[src/rtl/alu_seq_pkg.sv]
// Shared encodings for the sequential ALU core: unit codes, per-unit operations and FSM states.
package alu_seq_pkg;

    localparam logic [1:0] UNIT_ARI = 2'b00;
    localparam logic [1:0] UNIT_LOG = 2'b01;
    localparam logic [1:0] UNIT_CMP = 2'b10;
    localparam logic [1:0] UNIT_SHF = 2'b11;

    localparam logic [1:0] OP_ADD = 2'b00;
    localparam logic [1:0] OP_SUB = 2'b01;
    localparam logic [1:0] OP_MUL = 2'b10;
    localparam logic [1:0] OP_DIV = 2'b11;

    localparam logic [1:0] OP_AND  = 2'b00;
    localparam logic [1:0] OP_OR   = 2'b01;
    localparam logic [1:0] OP_NAND = 2'b10;
    localparam logic [1:0] OP_NOR  = 2'b11;

    localparam logic [1:0] OP_EQ = 2'b00;
    localparam logic [1:0] OP_GT = 2'b01;
    localparam logic [1:0] OP_LT = 2'b10;

    localparam logic [1:0] OP_SRA = 2'b00;
    localparam logic [1:0] OP_SLA = 2'b01;
    localparam logic [1:0] OP_SRB = 2'b10;
    localparam logic [1:0] OP_SLB = 2'b11;

    typedef enum logic {
        ST_IDLE = 1'b0,
        ST_BUSY = 1'b1
    } state_e;

endpackage

[src/rtl/alu_seq_muldiv.sv]
// Iterative shift-add multiplier and restoring divider, one step per cycle over WID cycles.
// Divider logic exists only when ALU_SEQ_DIV_EN is defined; otherwise DIV starts are ignored.
module alu_seq_muldiv
    import alu_seq_pkg::*;
#(
    parameter int WID = 16,
    parameter int CW  = 5
) (
    input  logic           clk,
    input  logic           rest,
    input  logic           start_i,
    input  logic [1:0]     op_i,
    input  logic [WID-1:0] a_i,
    input  logic [WID-1:0] b_i,
    output logic           done_o,
    output logic [WID-1:0] hi_o,
    output logic [WID-1:0] lo_o,
    output logic           div0_o
);

    logic           busy_q;
    logic           done_q;
    logic [CW-1:0]  cnt_q;
    logic [WID-1:0] hi_q, lo_q, b_q;
    logic [WID-1:0] hi_d, lo_d;
    logic [WID:0]   mul_sum;
    logic           go;

`ifdef ALU_SEQ_DIV_EN
    logic           is_div_q;
    logic           div0_q;
    logic [WID:0]   div_trial;
    assign go     = start_i && ((op_i == OP_MUL) || (op_i == OP_DIV));
    assign div0_o = div0_q;
`else
    assign go     = start_i && (op_i == OP_MUL);
    assign div0_o = 1'b0;
`endif

    // hi/lo double as accumulator/multiplier for MUL and remainder/quotient for DIV.
    always_comb begin
        mul_sum = {1'b0, hi_q} + (lo_q[0] ? {1'b0, b_q} : '0);
        hi_d    = mul_sum[WID:1];
        lo_d    = {mul_sum[0], lo_q[WID-1:1]};
`ifdef ALU_SEQ_DIV_EN
        div_trial = {hi_q, lo_q[WID-1]} - {1'b0, b_q};
        if (is_div_q) begin
            if (!div_trial[WID]) begin
                hi_d = div_trial[WID-1:0];
                lo_d = {lo_q[WID-2:0], 1'b1};
            end else begin
                hi_d = {hi_q[WID-2:0], lo_q[WID-1]};
                lo_d = {lo_q[WID-2:0], 1'b0};
            end
        end
`endif
    end

    always_ff @(posedge clk or posedge rest) begin
        if (rest) begin
            busy_q <= 1'b0;
            done_q <= 1'b0;
            cnt_q  <= '0;
            hi_q   <= '0;
            lo_q   <= '0;
            b_q    <= '0;
`ifdef ALU_SEQ_DIV_EN
            is_div_q <= 1'b0;
            div0_q   <= 1'b0;
`endif
        end else begin
            done_q <= 1'b0;
            if (go) begin
                busy_q <= 1'b1;
                cnt_q  <= '0;
                hi_q   <= '0;
                lo_q   <= a_i;
                b_q    <= b_i;
`ifdef ALU_SEQ_DIV_EN
                is_div_q <= (op_i == OP_DIV);
                div0_q   <= (op_i == OP_DIV) && (b_i == '0);
`endif
            end else if (busy_q) begin
                hi_q  <= hi_d;
                lo_q  <= lo_d;
                cnt_q <= cnt_q + CW'(1);
                if (cnt_q == CW'(WID - 1)) begin
                    busy_q <= 1'b0;
                    done_q <= 1'b1;
                end
            end
        end
    end

    assign done_o = done_q;
    assign hi_o   = hi_q;
    assign lo_o   = lo_q;

endmodule

[src/rtl/alu_seq_core.sv]
// Sequential ALU top: input/output valid-ready handshakes, IDLE/BUSY FSM and single-cycle units.
// Define ALU_SEQ_DIV_EN to build the iterative divider; otherwise DIV is a 1-cycle illegal-op marker.
module alu_seq_core
    import alu_seq_pkg::*;
#(
    parameter int WID = 16,
    parameter int CW  = 5
) (
    input  logic           clk,
    input  logic           rest,
    input  logic           in_valid,
    output logic           in_ready,
    input  logic [WID-1:0] A,
    input  logic [WID-1:0] B,
    input  logic [3:0]     alu_fun,
    output logic           out_valid,
    input  logic           out_ready,
    output logic [WID-1:0] result,
    output logic [WID-1:0] result_hi,
    output logic           carry_out,
    output logic           zero_flag,
    output logic           div0_flag,
    output logic [1:0]     unit_sel
);

    state_e         state_q;
    logic           out_valid_q, carry_q, zero_q, div0_q;
    logic [WID-1:0] result_q, hi_q;
    logic [1:0]     unit_q;

    logic [WID-1:0] sc_res, sc_hi;
    logic           sc_carry, sc_div0, is_multi;
    logic           accept;
    logic           md_done, md_div0;
    logic [WID-1:0] md_hi, md_lo;

    assign in_ready = (state_q == ST_IDLE) && (!out_valid_q || out_ready) && !rest;
    assign accept   = in_valid && in_ready;

    always_comb begin
        sc_res   = '0;
        sc_hi    = '0;
        sc_carry = 1'b0;
        sc_div0  = 1'b0;
        is_multi = 1'b0;
        case (alu_fun[3:2])
            UNIT_ARI: begin
                case (alu_fun[1:0])
                    OP_ADD:  {sc_carry, sc_res} = {1'b0, A} + {1'b0, B};
                    OP_SUB: begin
                        sc_res   = A - B;
                        sc_carry = (A < B);
                    end
                    OP_MUL:  is_multi = 1'b1;
`ifdef ALU_SEQ_DIV_EN
                    default: is_multi = 1'b1;
`else
                    default: sc_div0 = 1'b1;
`endif
                endcase
            end
            UNIT_LOG: begin
                case (alu_fun[1:0])
                    OP_AND:  sc_res = A & B;
                    OP_OR:   sc_res = A | B;
                    OP_NAND: sc_res = ~(A & B);
                    default: sc_res = ~(A | B);
                endcase
            end
            UNIT_CMP: begin
                case (alu_fun[1:0])
                    OP_EQ:   sc_res[0] = (A == B);
                    OP_GT:   sc_res[0] = (A > B);
                    OP_LT:   sc_res[0] = (A < B);
                    default: sc_res = '0;
                endcase
            end
            default: begin
                case (alu_fun[1:0])
                    OP_SRA:  sc_res = A >> 1;
                    OP_SLA:  sc_res = A << 1;
                    OP_SRB:  sc_res = B >> 1;
                    default: sc_res = B << 1;
                endcase
            end
        endcase
    end

    alu_seq_muldiv #(
        .WID (WID),
        .CW  (CW)
    ) u_muldiv (
        .clk     (clk),
        .rest    (rest),
        .start_i (accept && is_multi),
        .op_i    (alu_fun[1:0]),
        .a_i     (A),
        .b_i     (B),
        .done_o  (md_done),
        .hi_o    (md_hi),
        .lo_o    (md_lo),
        .div0_o  (md_div0)
    );

    // A drain and a new single-cycle load may coincide; the later load wins out_valid.
    always_ff @(posedge clk or posedge rest) begin
        if (rest) begin
            state_q     <= ST_IDLE;
            out_valid_q <= 1'b0;
            result_q    <= '0;
            hi_q        <= '0;
            carry_q     <= 1'b0;
            zero_q      <= 1'b0;
            div0_q      <= 1'b0;
            unit_q      <= '0;
        end else begin
            if (out_valid_q && out_ready)
                out_valid_q <= 1'b0;
            case (state_q)
                ST_IDLE: begin
                    if (accept) begin
                        if (is_multi) begin
                            state_q <= ST_BUSY;
                        end else begin
                            out_valid_q <= 1'b1;
                            result_q    <= sc_res;
                            hi_q        <= sc_hi;
                            carry_q     <= sc_carry;
                            zero_q      <= (sc_res == '0);
                            div0_q      <= sc_div0;
                            unit_q      <= alu_fun[3:2];
                        end
                    end
                end
                ST_BUSY: begin
                    if (md_done) begin
                        state_q     <= ST_IDLE;
                        out_valid_q <= 1'b1;
                        result_q    <= md_lo;
                        hi_q        <= md_hi;
                        carry_q     <= 1'b0;
                        zero_q      <= (md_lo == '0);
                        div0_q      <= md_div0;
                        unit_q      <= UNIT_ARI;
                    end
                end
                default: state_q <= ST_IDLE;
            endcase
        end
    end

    assign out_valid = out_valid_q;
    assign result    = result_q;
    assign result_hi = hi_q;
    assign carry_out = carry_q;
    assign zero_flag = zero_q;
    assign div0_flag = div0_q;
    assign unit_sel  = unit_q;

endmodule

[config.mk]
export PLATFORM = asap7
export DESIGN_NAME = alu_seq_core
export DESIGN_NICKNAME = d
export VERILOG_FILES = /design/src/rtl/alu_seq_pkg.sv /design/src/rtl/alu_seq_muldiv.sv /design/src/rtl/alu_seq_core.sv
export SDC_FILE = /design/constraint.sdc
export NUM_CORES = 1
export LEC_CHECK = 0
export ABC_AREA = 1
export BUFFER_PORTS_ARGS = -buffer_cell BUFx2_ASAP7_75t_R
export CAP_MARGIN = 0
export CORE_UTILIZATION = 47
export CORNER = WC
export DETAILED_ROUTE_END_ITERATION = 10
export PLACE_DENSITY = 0.67
export SLEW_MARGIN = 20
export SYNTH_ARGS = -nofsm -noshare
export SYNTH_HDL_FRONTEND = slang
export SYNTH_HIERARCHICAL = 1
export SYNTH_MINIMUM_KEEP_SIZE = 0
export SYNTH_SLANG_ARGS = --single-unit
[constraint.sdc]
# times in ps, capacitances in fF
create_clock -name clk -period 770 [get_ports clk]
set_input_delay 77 -clock clk [delete_from_list [all_inputs] [get_ports clk]]
set_output_delay 77 -clock clk [all_outputs]
set_load 1 [all_outputs]
==> run_results.csv, run 1 <==
group,metric,value,unit
synth,yosysTopAreaCell,"DFFASRHQNx1",
sta,hold_violations,0,
clocking,postCtsSetupBuffers,0,
drt,wl_m3,1559,µm
sta,post-route-period-util,0.8568,
cells_and_area,diodes,0,
critical_path,cp.required,864,ps
critical_path,cp_max_fo,15,
critical_path,critPathCaptureType,"flip-flop",
sta,clock_skew,7.830,ps
synth,yosys.area_share.simple,0.2583,
clocking,cts_buffers,9,
sta,finalMaxSlewViolations,0,
global_route,use_m2,0.2730,
placed_design,gp_congestion,0.6073,
sta,tightest_slew,238.5,ps
global_route,grt_busiest_layer,"M2",
synth,async_reset_ff_frac,1.000,
sta,setup_tns,0,ps
global_route,grt_pass1_wl,5204,µm
cells_and_area,utilization,0.5117,
sta,grt_setup_unrepaired,"no",
sta,max_slew_margin,0.2548,
synth,synth_adder_area_share,0.01424,
floorplan,ios,79,
synth,synth_top_area_share,0.2469,
floorplan,die_h,19.52,µm
placed_design,hpwl,2709,µm
synth,synth-compound-area-share,0.3096,
cells_and_area,layout_common_cells,"191 x INVx1, 151 x NAND2x1, 126 x NOR2x1, 103 x OAI21x1, 97 x AOI21x1",
drt,m2_length,1349,µm
clocking,cts.sink_count,94,
sta,fmax,1516,MHz
power_and_ir_drop,ir_drop,1.119,mV
cells_and_area,nets,1392,
clocking,clk_latency,99,ps
cells_and_area,syn_to_final_growth,7.182,%
floorplan,die_area,381.2,µm²
clocking,h-tree-depth,3,
synth,synth_comb_area_leader,"compound AO/OA/AOI/OAI gates",
synth,synth-seq-area-share,0.2469,
power_and_ir_drop,power_leakage,1503,nW
synth,synth-seq-cells,94,
drt,totalWireLength,3359,µm
global_route,grt_max_degree,44,
drt,firstDrtPassIters,4,
clocking,root_buffer,"BUFx4",
synth,synth_xor_area_frac,0.06242,
drt,wl_per_cell,2.267,µm
critical_path,arrival,754,ps
clocking,cts_buffer_depth,2,
global_route,grt.m4_usage,0.02208,
sta,setup_viol,0,
hold_path,hold_class,"input pin to flip-flop",
sta,fin_crit,659.7,ps
critical_path,crit_path_start_kind,"flip-flop",
global_route,grt.m3_usage,0.2056,
floorplan,rows,64,
outcome,status,"finished, final reports clean",
synth,post_synth_main_area_contributors,"DFFASRHQNx1 25%, NAND2x1 9.2%, OAI21x1 8.3%",
cells_and_area,final_common_cell,"INVx1",
synth,synth.distinct_cells,45,
drt,drtIter0Drc,303,
power_and_ir_drop,powerDensity,3417,mW/mm²
drt,vias,10900,
job,cap_violations,0,
floorplan,core_area,302.3,µm²
synth,syn_inst,1223,
synth,yosysWarnings,33,
clocking,clk_pin_slew_worst_paths,44,ps
critical_path,r2r_start,"out_valid",
critical_path,crit_type,"flip-flop to flip-flop",
global_route,track_usage,0.1070,
placed_design,port-buffer-count,78,
hold_path,min_from,"B[0]",
global_route,grt_pass1_vias,9622,
cells_and_area,fillers,1616,
critical_path,setup.worst_path.start,"out_valid",
synth,synth_area,144.3,µm²
floorplan,start_util,0.4774,
clocking,cts_tree,"done",
global_route,overflow,0,
synth,avgSynthCellArea,0.1180,µm²
drt,wl_m4,369,µm
synth,synth-main-ff-cell,"DFFASRHQNx1",
drt,ant_nets,0,
drt,drt-vias-per-instance,7.352,
cells_and_area,drive_above_1_share,0.2216,
floorplan,fp.dieW,19.52,µm
drt,drc,0,
## state kept, by name, indices dropped and copies added (netlist names)
name and count:
carry_out 1, div0_flag 1, out_valid 1, result 16, result_hi 16, state_q 1
u_muldiv/b_q 16, u_muldiv/busy_q 1, u_muldiv/cnt_q 5, u_muldiv/done_o 1, u_muldiv/hi_o 16, u_muldiv/lo_o 16
unit_sel 2, zero_flag 1
## what timing repair did
| action | 4_1_cts | 5_1_grt |
|---|---|---|
| resized for setup | 0 | 0 |
| hold endpoints to repair | 0 | 10 |
| hold buffers | 0 | 1 |
## cell type report
type | instances | area [µm²] | area share
Inverter | 199 | 8.850 | 0.05720
Clock buffer | 13 | 1.604 | 0.01037
Tap cell | 128 | 3.732 | 0.02413
Timing Repair Buffer | 97 | 7.421 | 0.04797
Clock inverter | 3 | 0.2770 | 0.001791
Sequential cell | 94 | 35.63 | 0.2303
Multi-Input combinational cell | 853 | 93.04 | 0.6014
Tie cell | 95 | 4.155 | 0.02686
## worst max-delay path: stages, from the launching register on
cell and delay (ps):
DFFASRHQNx1 98, NOR2x1 24, INVx1 23, AND3x1 52
AND2x2 45, AND3x1 44, AND3x1 99, NOR2x1 137
BUFx2 79, NAND2x1 27, OAI21x1 21
## final timing paths
| kind | to | slack [ps] | cells past startpoint |
|---|---|---|---|
| max | u_muldiv/hi_o[13] | 110 | 10 |
| min | u_muldiv/b_q[0] | 11 | 2 |
| max reg2reg | u_muldiv/hi_o[13] | 110 | 10 |
| min reg2reg | u_muldiv/hi_o[0] | 86 | 1 |
| max in group asynchronous | u_muldiv/b_q[3] | 605 | 4 |
| min in group asynchronous | u_muldiv/b_q[14] | 22 | 3 |
## stage by stage
stage,setup slack (ps),cell area [µm²],total power [mW],instances,hold slack (ps)
after CTS,113.7,154.3,0.5287,1479,8.191
after floorplan,85.22,148.4,0.4241,1315,80.79
after global placement,116.9,152.5,0.4566,1463,84.83
after global routing,84.85,154.7,0.5494,1482,4.204
final,110.3,154.7,0.5286,1482,11.28
after detailed placement,106.8,152.5,0.4586,1463,84.26
## synth_stat cells (2+ instances only)
cell type and number:
OAI22x1 4, BUFx4f 6, BUFx12f 2, NOR2x2 13, TIEHIx1 2, AND2x4 3, NOR3x1 7, BUFx6f 6
XOR2x2 41, AND2x2 49, AOI22x1 6, BUFx2 43, NAND2x1 151, AO22x1 46, DFFASRHQNx1 94, AOI21x1 97
BUFx3 17, OR3x1 4, INVx1 193, OR5x1 2, NOR2x1 126, NAND3x1 9, AND3x1 14, OAI21x1 103
AO221x1 16, XNOR2x2 13, OA21x2 29, AO21x1 65, XNOR2x1 2, INVx2 5, OR2x2 5, AO22x2 2
AOI211x1 2, FAx1 3, AO32x1 15, MAJx2 11, NAND2x2 9
## cells by family after synthesis
logic type	after synthesis
and+or+nand+nor	395
AOI/OAI and AO/OA	388
buffers and inverters	273
DFF	94
xor gates and xnor gates	56
adders and majority gates	14
other	3
## power by group
group / total, mW / switching, mW / leakage (nW) / internal, mW
clock network: 0.0713 / 0.0393 / 33.1 / 0.0320
registers: 0.154 / 0.0151 / 206 / 0.139
logic: 0.303 / 0.178 / 1260 / 0.124
## layer usage
metal | vias to the layer above | part of all wire
M4 | 73 | 0.11
M6 | 0 | 0.00030
M2 | 6017 | 0.40
M1 | 4115 | -
M5 | 4 | 0.024
M7 | - | 0
M3 | 687 | 0.46
(Power assumes the default switching activity.)
==> inputs of run 2 (changes only) <==
Settings changed: PLACE_DENSITY 0.67 to unset, PLACE_DENSITY_LB_ADDON set to 0.15.
==> run 2 against run 1 <==
- setup slack better by 54 ps
- clock power down 8.4%
- first-iteration DRC count down 20%
- count of clock-buffer cells in the layout down 1
- sequential share of layout area up 0.081 points
- register-to-register slack better by 54 ps
- core utilization down 0.18 points
- flip-flop and latch count unchanged
- global-route usage up 0.23 points
- cell count about the same
- die area unchanged
- critical path depth unchanged
- critical path type unchanged
- largest cell class unchanged
- highest routed layer is now M5
==> run_results.csv, run 2 (synthesis gave the netlist of run 1 again) <==
group,metric,value,unit
cells_and_area,fillers,1697,
global_route,grt_pass1_vias,9502,
floorplan,die_area,381.2,µm²
sta,clock_skew,9.443,ps
global_route,grt_max_degree,41,
critical_path,arrival,699,ps
floorplan,rows,64,
drt,vias,10960,
critical_path,critPathCaptureType,"flip-flop",
global_route,overflow,0,
sta,setup_tns,0,ps
cells_and_area,multi_input_area,93.04,µm²
sta,setup_viol,0,
critical_path,crit_type,"flip-flop to flip-flop",
drt,ant_nets,0,
sta,layout_setup_ws,164.4,ps
placed_design,dp_slack,122.3,ps
sta,finalMaxSlewViolations,0,
outcome,status,"finished, final reports clean",
drt,drt-vias-per-instance,7.399,
cells_and_area,layout_common_cells,"191 x INVx1, 151 x NAND2x1, 126 x NOR2x1, 103 x OAI21x1, 97 x AOI21x1",
placed_design,hpwl,2787,µm
global_route,grt_pass1_wl,5238,µm
drt,firstDrtPassIters,4,
cells_and_area,drive_above_1_share,0.2210,
cells_and_area,syn_to_final_growth,6.808,%
clocking,cts_tree,"done",
critical_path,cp_max_fo,22,
cells_and_area,nets,1391,
critical_path,cp.required,864,ps
drt,wl_per_cell,2.317,µm
drt,drtIter0Drc,241,
power_and_ir_drop,powerDensity,3388,mW/mm²
floorplan,ios,79,
floorplan,start_util,0.4774,
critical_path,crit_path_start_kind,"flip-flop",
placed_design,port-buffer-count,78,
clocking,postCtsSetupBuffers,0,
clocking,clk_pin_slew_worst_paths,46,ps
clocking,h-tree-depth,3,
hold_path,hold_class,"input pin to flip-flop",
clocking,cts_buffer_depth,2,
drt,drc,0,
sta,post-route-period-util,0.7865,
sta,hold_violations,0,
clocking,ctsResizeCount,0,
sta,grt_setup_unrepaired,"no",
cells_and_area,diodes,0,
power_and_ir_drop,power_leakage,1493,nW
cells_and_area,final_common_cell,"INVx1",
placed_design,gp_congestion,0.5945,
floorplan,fp.dieW,19.52,µm
clocking,cts_hold_buf,0,
sta,max_slew_margin,0.2874,
floorplan,die_h,19.52,µm
cells_and_area,regArea,35.63,µm²
drt,totalWireLength,3432,µm
sta,fmax,1651,MHz
sta,fin_crit,605.6,ps
power_and_ir_drop,ir_drop,1.047,mV
clocking,cts.sink_count,94,
job,cap_violations,0,
sta,hold_slack,10.10,ps
clocking,root_buffer,"BUFx4",
floorplan,core_area,302.3,µm²
sta,tightest_slew,228.0,ps
global_route,track_usage,0.1093,
clocking,cts_buffers,9,
clocking,clk_latency,102,ps
==> run 2: cell types whose count changed in the layout (fill, tap and decap cells not counted), sizes merged <==
cell | previous run | this run
BUF | 110 | 108
INV | 202 | 203
==> run 2: cell type report <==
cell class / instances / area share
tie cells: 95 / 0.02695
multi-input cells: 853 / 0.6035
flip-flops and latches: 94 / 0.2311
well taps: 128 / 0.02421
clock buffers: 12 / 0.008228
inverters: 199 / 0.05740
repair buffers: 96 / 0.04625
clock inverters: 4 / 0.002364
==> run 2: path summary, 6_finish.rpt <==
kind | slack [ps] | endpoint | startpoint | cells after the start
setup / recovery | 164 | u_muldiv/lo_o[4] | out_valid | 10
hold / removal | 10 | u_muldiv/b_q[0] | B[0] | 2
setup reg to reg | 164 | u_muldiv/lo_o[4] | out_valid | 10
hold reg to reg | 84 | u_muldiv/hi_o[0] | u_muldiv/hi_o[0] | 1
max in group asynchronous | 552 | u_muldiv/lo_o[7] | rest | 3
min in group asynchronous | 27 | u_muldiv/lo_o[15] | rest | 2
==> run 2: routing by layer <==
metal	track usage	up-vias	wire length, µm
M1	-	4110	-
M2	0.2927	6143	1465
M3	0.2019	654	1551
M4	0.02015	51	346
M5	0.01987	0	68
M6	0	0	0
M7	0	-	0
==> run 2: power breakdown <==
part	internal, mW	switching, mW	leakage, nW	total [mW]
clock	0.0251	0.0402	27.0	0.0653
combinational	0.124	0.177	1260	0.302
sequential	0.139	0.0161	206	0.155
total	0.287	0.233	1490	0.522
==> run 2: metrics by stage <==
step           utilization  std cells  power (mW)  instance area, µm²
6_report            0.5099       1481      0.5223               154.2
5_1_grt             0.5099       1481      0.5434               154.2
4_1_cts             0.5099       1481      0.5228               154.2
3_5_place_dp        0.5045       1465      0.4593               152.5
3_3_place_gp        0.5045       1465      0.4577               152.5
2_1_floorplan            -       1315      0.4241               148.4
==> run 2: worst max-delay path, stage by stage (launching register included) <==
cell and delay, ps:
DFFASRHQNx1 98, NOR2x1 25, INVx1 22, AND3x1 51
AND2x2 44, AND3x1 45, AND3x1 74, NOR2x1 85
BUFx6f 67, AO22x1 48, AO21x1 34
==> inputs of run 3 (changes only) <==
Clock period 770 ps to 550 ps, I/O delays scaled along.
==> run 3 against run 2 <==
- cell count increased by 6.2%
- hold slack got worse by 6.9 ps
- critical path depth unchanged
- fmax increased by 15%
- flip-flop and latch count unchanged
- sequential share of layout area decreased by 1.1 points
- via count increased by 2.6%
- count of clock-buffer cells in the layout increased by 1
- critical path type unchanged
==> run_results.csv, run 3 (synthesis gave the netlist of run 1 again) <==
group,metric,value,unit
clocking,clk_pin_slew_worst_paths,45,ps
cells_and_area,layout_common_cells,"191 x INVx1, 167 x BUFx2, 151 x NAND2x1, 126 x NOR2x1, 103 x OAI21x1",
global_route,overflow,0,
clocking,clk_latency,101,ps
cells_and_area,nets,1483,
hold_path,hold_class,"input pin to async pin",
cells_and_area,drive_above_1_share,0.2713,
placed_design,gp_congestion,0.6079,
placed_design,hpwl,2891,µm
power_and_ir_drop,powerDensity,4693,mW/mm²
power_and_ir_drop,pwr-share-seq,0.282,
critical_path,cp.required,643,ps
global_route,use_m2,0.2926,
global_route,grt.m3_usage,0.2092,
clocking,root_buffer,"BUFx4",
drt,drc,0,
floorplan,die_area,381.2,µm²
power_and_ir_drop,internal_power,428.9,µW
clocking,cts.sink_count,94,
power_and_ir_drop,power_leakage,1631,nW
sta,setup_tns,0,ps
global_route,grt_pass1_vias,9745,
global_route,grt_pass1_wl,5342,µm
sta,hold_violations,0,
global_route,grt_max_degree,46,
critical_path,arrival,619,ps
placed_design,port-buffer-count,78,
drt,drt-vias-per-instance,7.146,
floorplan,start_util,0.4774,
sta,clock_skew,9.598,ps
power_and_ir_drop,ir_drop,1.796,mV
sta,max_slew_margin,0.2891,
cells_and_area,utilization,0.5361,
sta,setup_viol,0,
cells_and_area,diodes,0,
floorplan,core_area,302.3,µm²
outcome,status,"finished, final reports clean",
global_route,grt_busiest_layer,"M2",
critical_path,crit_type,"flip-flop to flip-flop",
sta,finalMaxSlewViolations,0,
drt,ant_nets,0,
drt,drtIter0Drc,223,
floorplan,ios,79,
power_and_ir_drop,p_comb_frac,0.582,
power_and_ir_drop,switchingPower,330.1,µW
critical_path,crit_path_start_kind,"flip-flop",
sta,fmax,1901,MHz
clocking,h-tree-depth,3,
job,cap_violations,0,
sta,hold_slack,3.204,ps
power_and_ir_drop,clockPowerShare,0.136,
placed_design,dp.cells,1548,
power_and_ir_drop,power,760.6,µW
floorplan,rows,64,
critical_path,cp_max_fo,30,
clocking,cts_tree,"done",
power_and_ir_drop,swShare,0.4340,
placed_design,placed_area,159.4,µm²
cells_and_area,final_common_cell,"INVx1",
sta,tightest_slew,227.5,ps
sta,post-route-period-util,0.9565,
critical_path,critPathCaptureType,"flip-flop",
sta,grt_setup_unrepaired,"no",
cells_and_area,syn_to_final_growth,12.29,%
sta,layout_setup_ws,23.93,ps
drt,totalWireLength,3515,µm
global_route,track_usage,0.1120,
drt,vias,11240,
sta,fin_crit,526.1,ps
drt,firstDrtPassIters,4,
global_route,grt.m4_usage,0.02300,
cells_and_area,finalNonFillerCells,1573,
floorplan,die_h,19.52,µm
placed_design,dp_slack,-21.92,ps
clocking,cts_buffer_depth,2,
cells_and_area,stdcell_area,162.1,µm²
clocking,cts_buffers,9,
floorplan,fp.dieW,19.52,µm
drt,wl_per_cell,2.235,µm
run 3: cell count changes in the layout (fill, tap and decap cells not counted), sizes merged:
cell  delta
INV      -1
BUF     +93
run 3: final timing paths:
path                                   from                end  slack, ps  cells past startpoint
setup / recovery                  out_valid   u_muldiv/lo_o[4]         24                     10
hold / removal                         rest  u_muldiv/hi_o[12]          3                      2
setup reg to reg                  out_valid   u_muldiv/lo_o[4]         24                     10
hold reg to reg            u_muldiv/hi_o[0]   u_muldiv/hi_o[0]         86                      1
max in group asynchronous              rest  u_muldiv/lo_o[12]        396                      3
min in group clk                      B[12]   u_muldiv/b_q[12]          6                      2
run 3: repair_timing:
action	CTS	global route
hold buffers	8	0
resized for setup	0	1
hold endpoints to repair	7	0
setup buffers	0	1
endpoints found under the setup margin	0	5
run 3: final cells by class:
class / instances / area [µm²]
Clock buffer: 13 / 1.677
Clock inverter: 3 / 0.2770
Fill cell: 1749 / 140.2
Inverter: 199 / 8.879
Multi-Input combinational cell: 853 / 93.05
Sequential cell: 94 / 35.63
Tap cell: 128 / 3.732
Tie cell: 95 / 4.155
Timing Repair Buffer: 188 / 14.68
run 3: power by group through the flow:
| stage | sequential (mW) | combinational, mW | clock (mW) |
|---|---|---|---|
| 2_1_floorplan | 0.218 | 0.375 | 0 |
| 5_1_grt | 0.217 | 0.465 | 0.109 |
| 6_report | 0.214 | 0.443 | 0.103 |
| 3_5_place_dp | 0.221 | 0.437 | 0 |
| 4_1_cts | 0.216 | 0.440 | 0.105 |
| 3_3_place_gp | 0.220 | 0.435 | 0 |
run 3: layer usage:
layer	up-vias	wire length, µm
M1	4295	-
M2	6211	1465
M3	674	1598
M4	60	367
M5	0	83
M6	0	0
M7	-	0
run 3: critical path: stages (launching register included):
cell         delay [ps]
DFFASRHQNx1          98
NOR2x1               24
INVx1                23
AND3x1               43
AND2x2               39
AND3x1               46
AND3x2               63
NOR2x1               26
BUFx6f               42
AO22x1               58
AO21x1               33
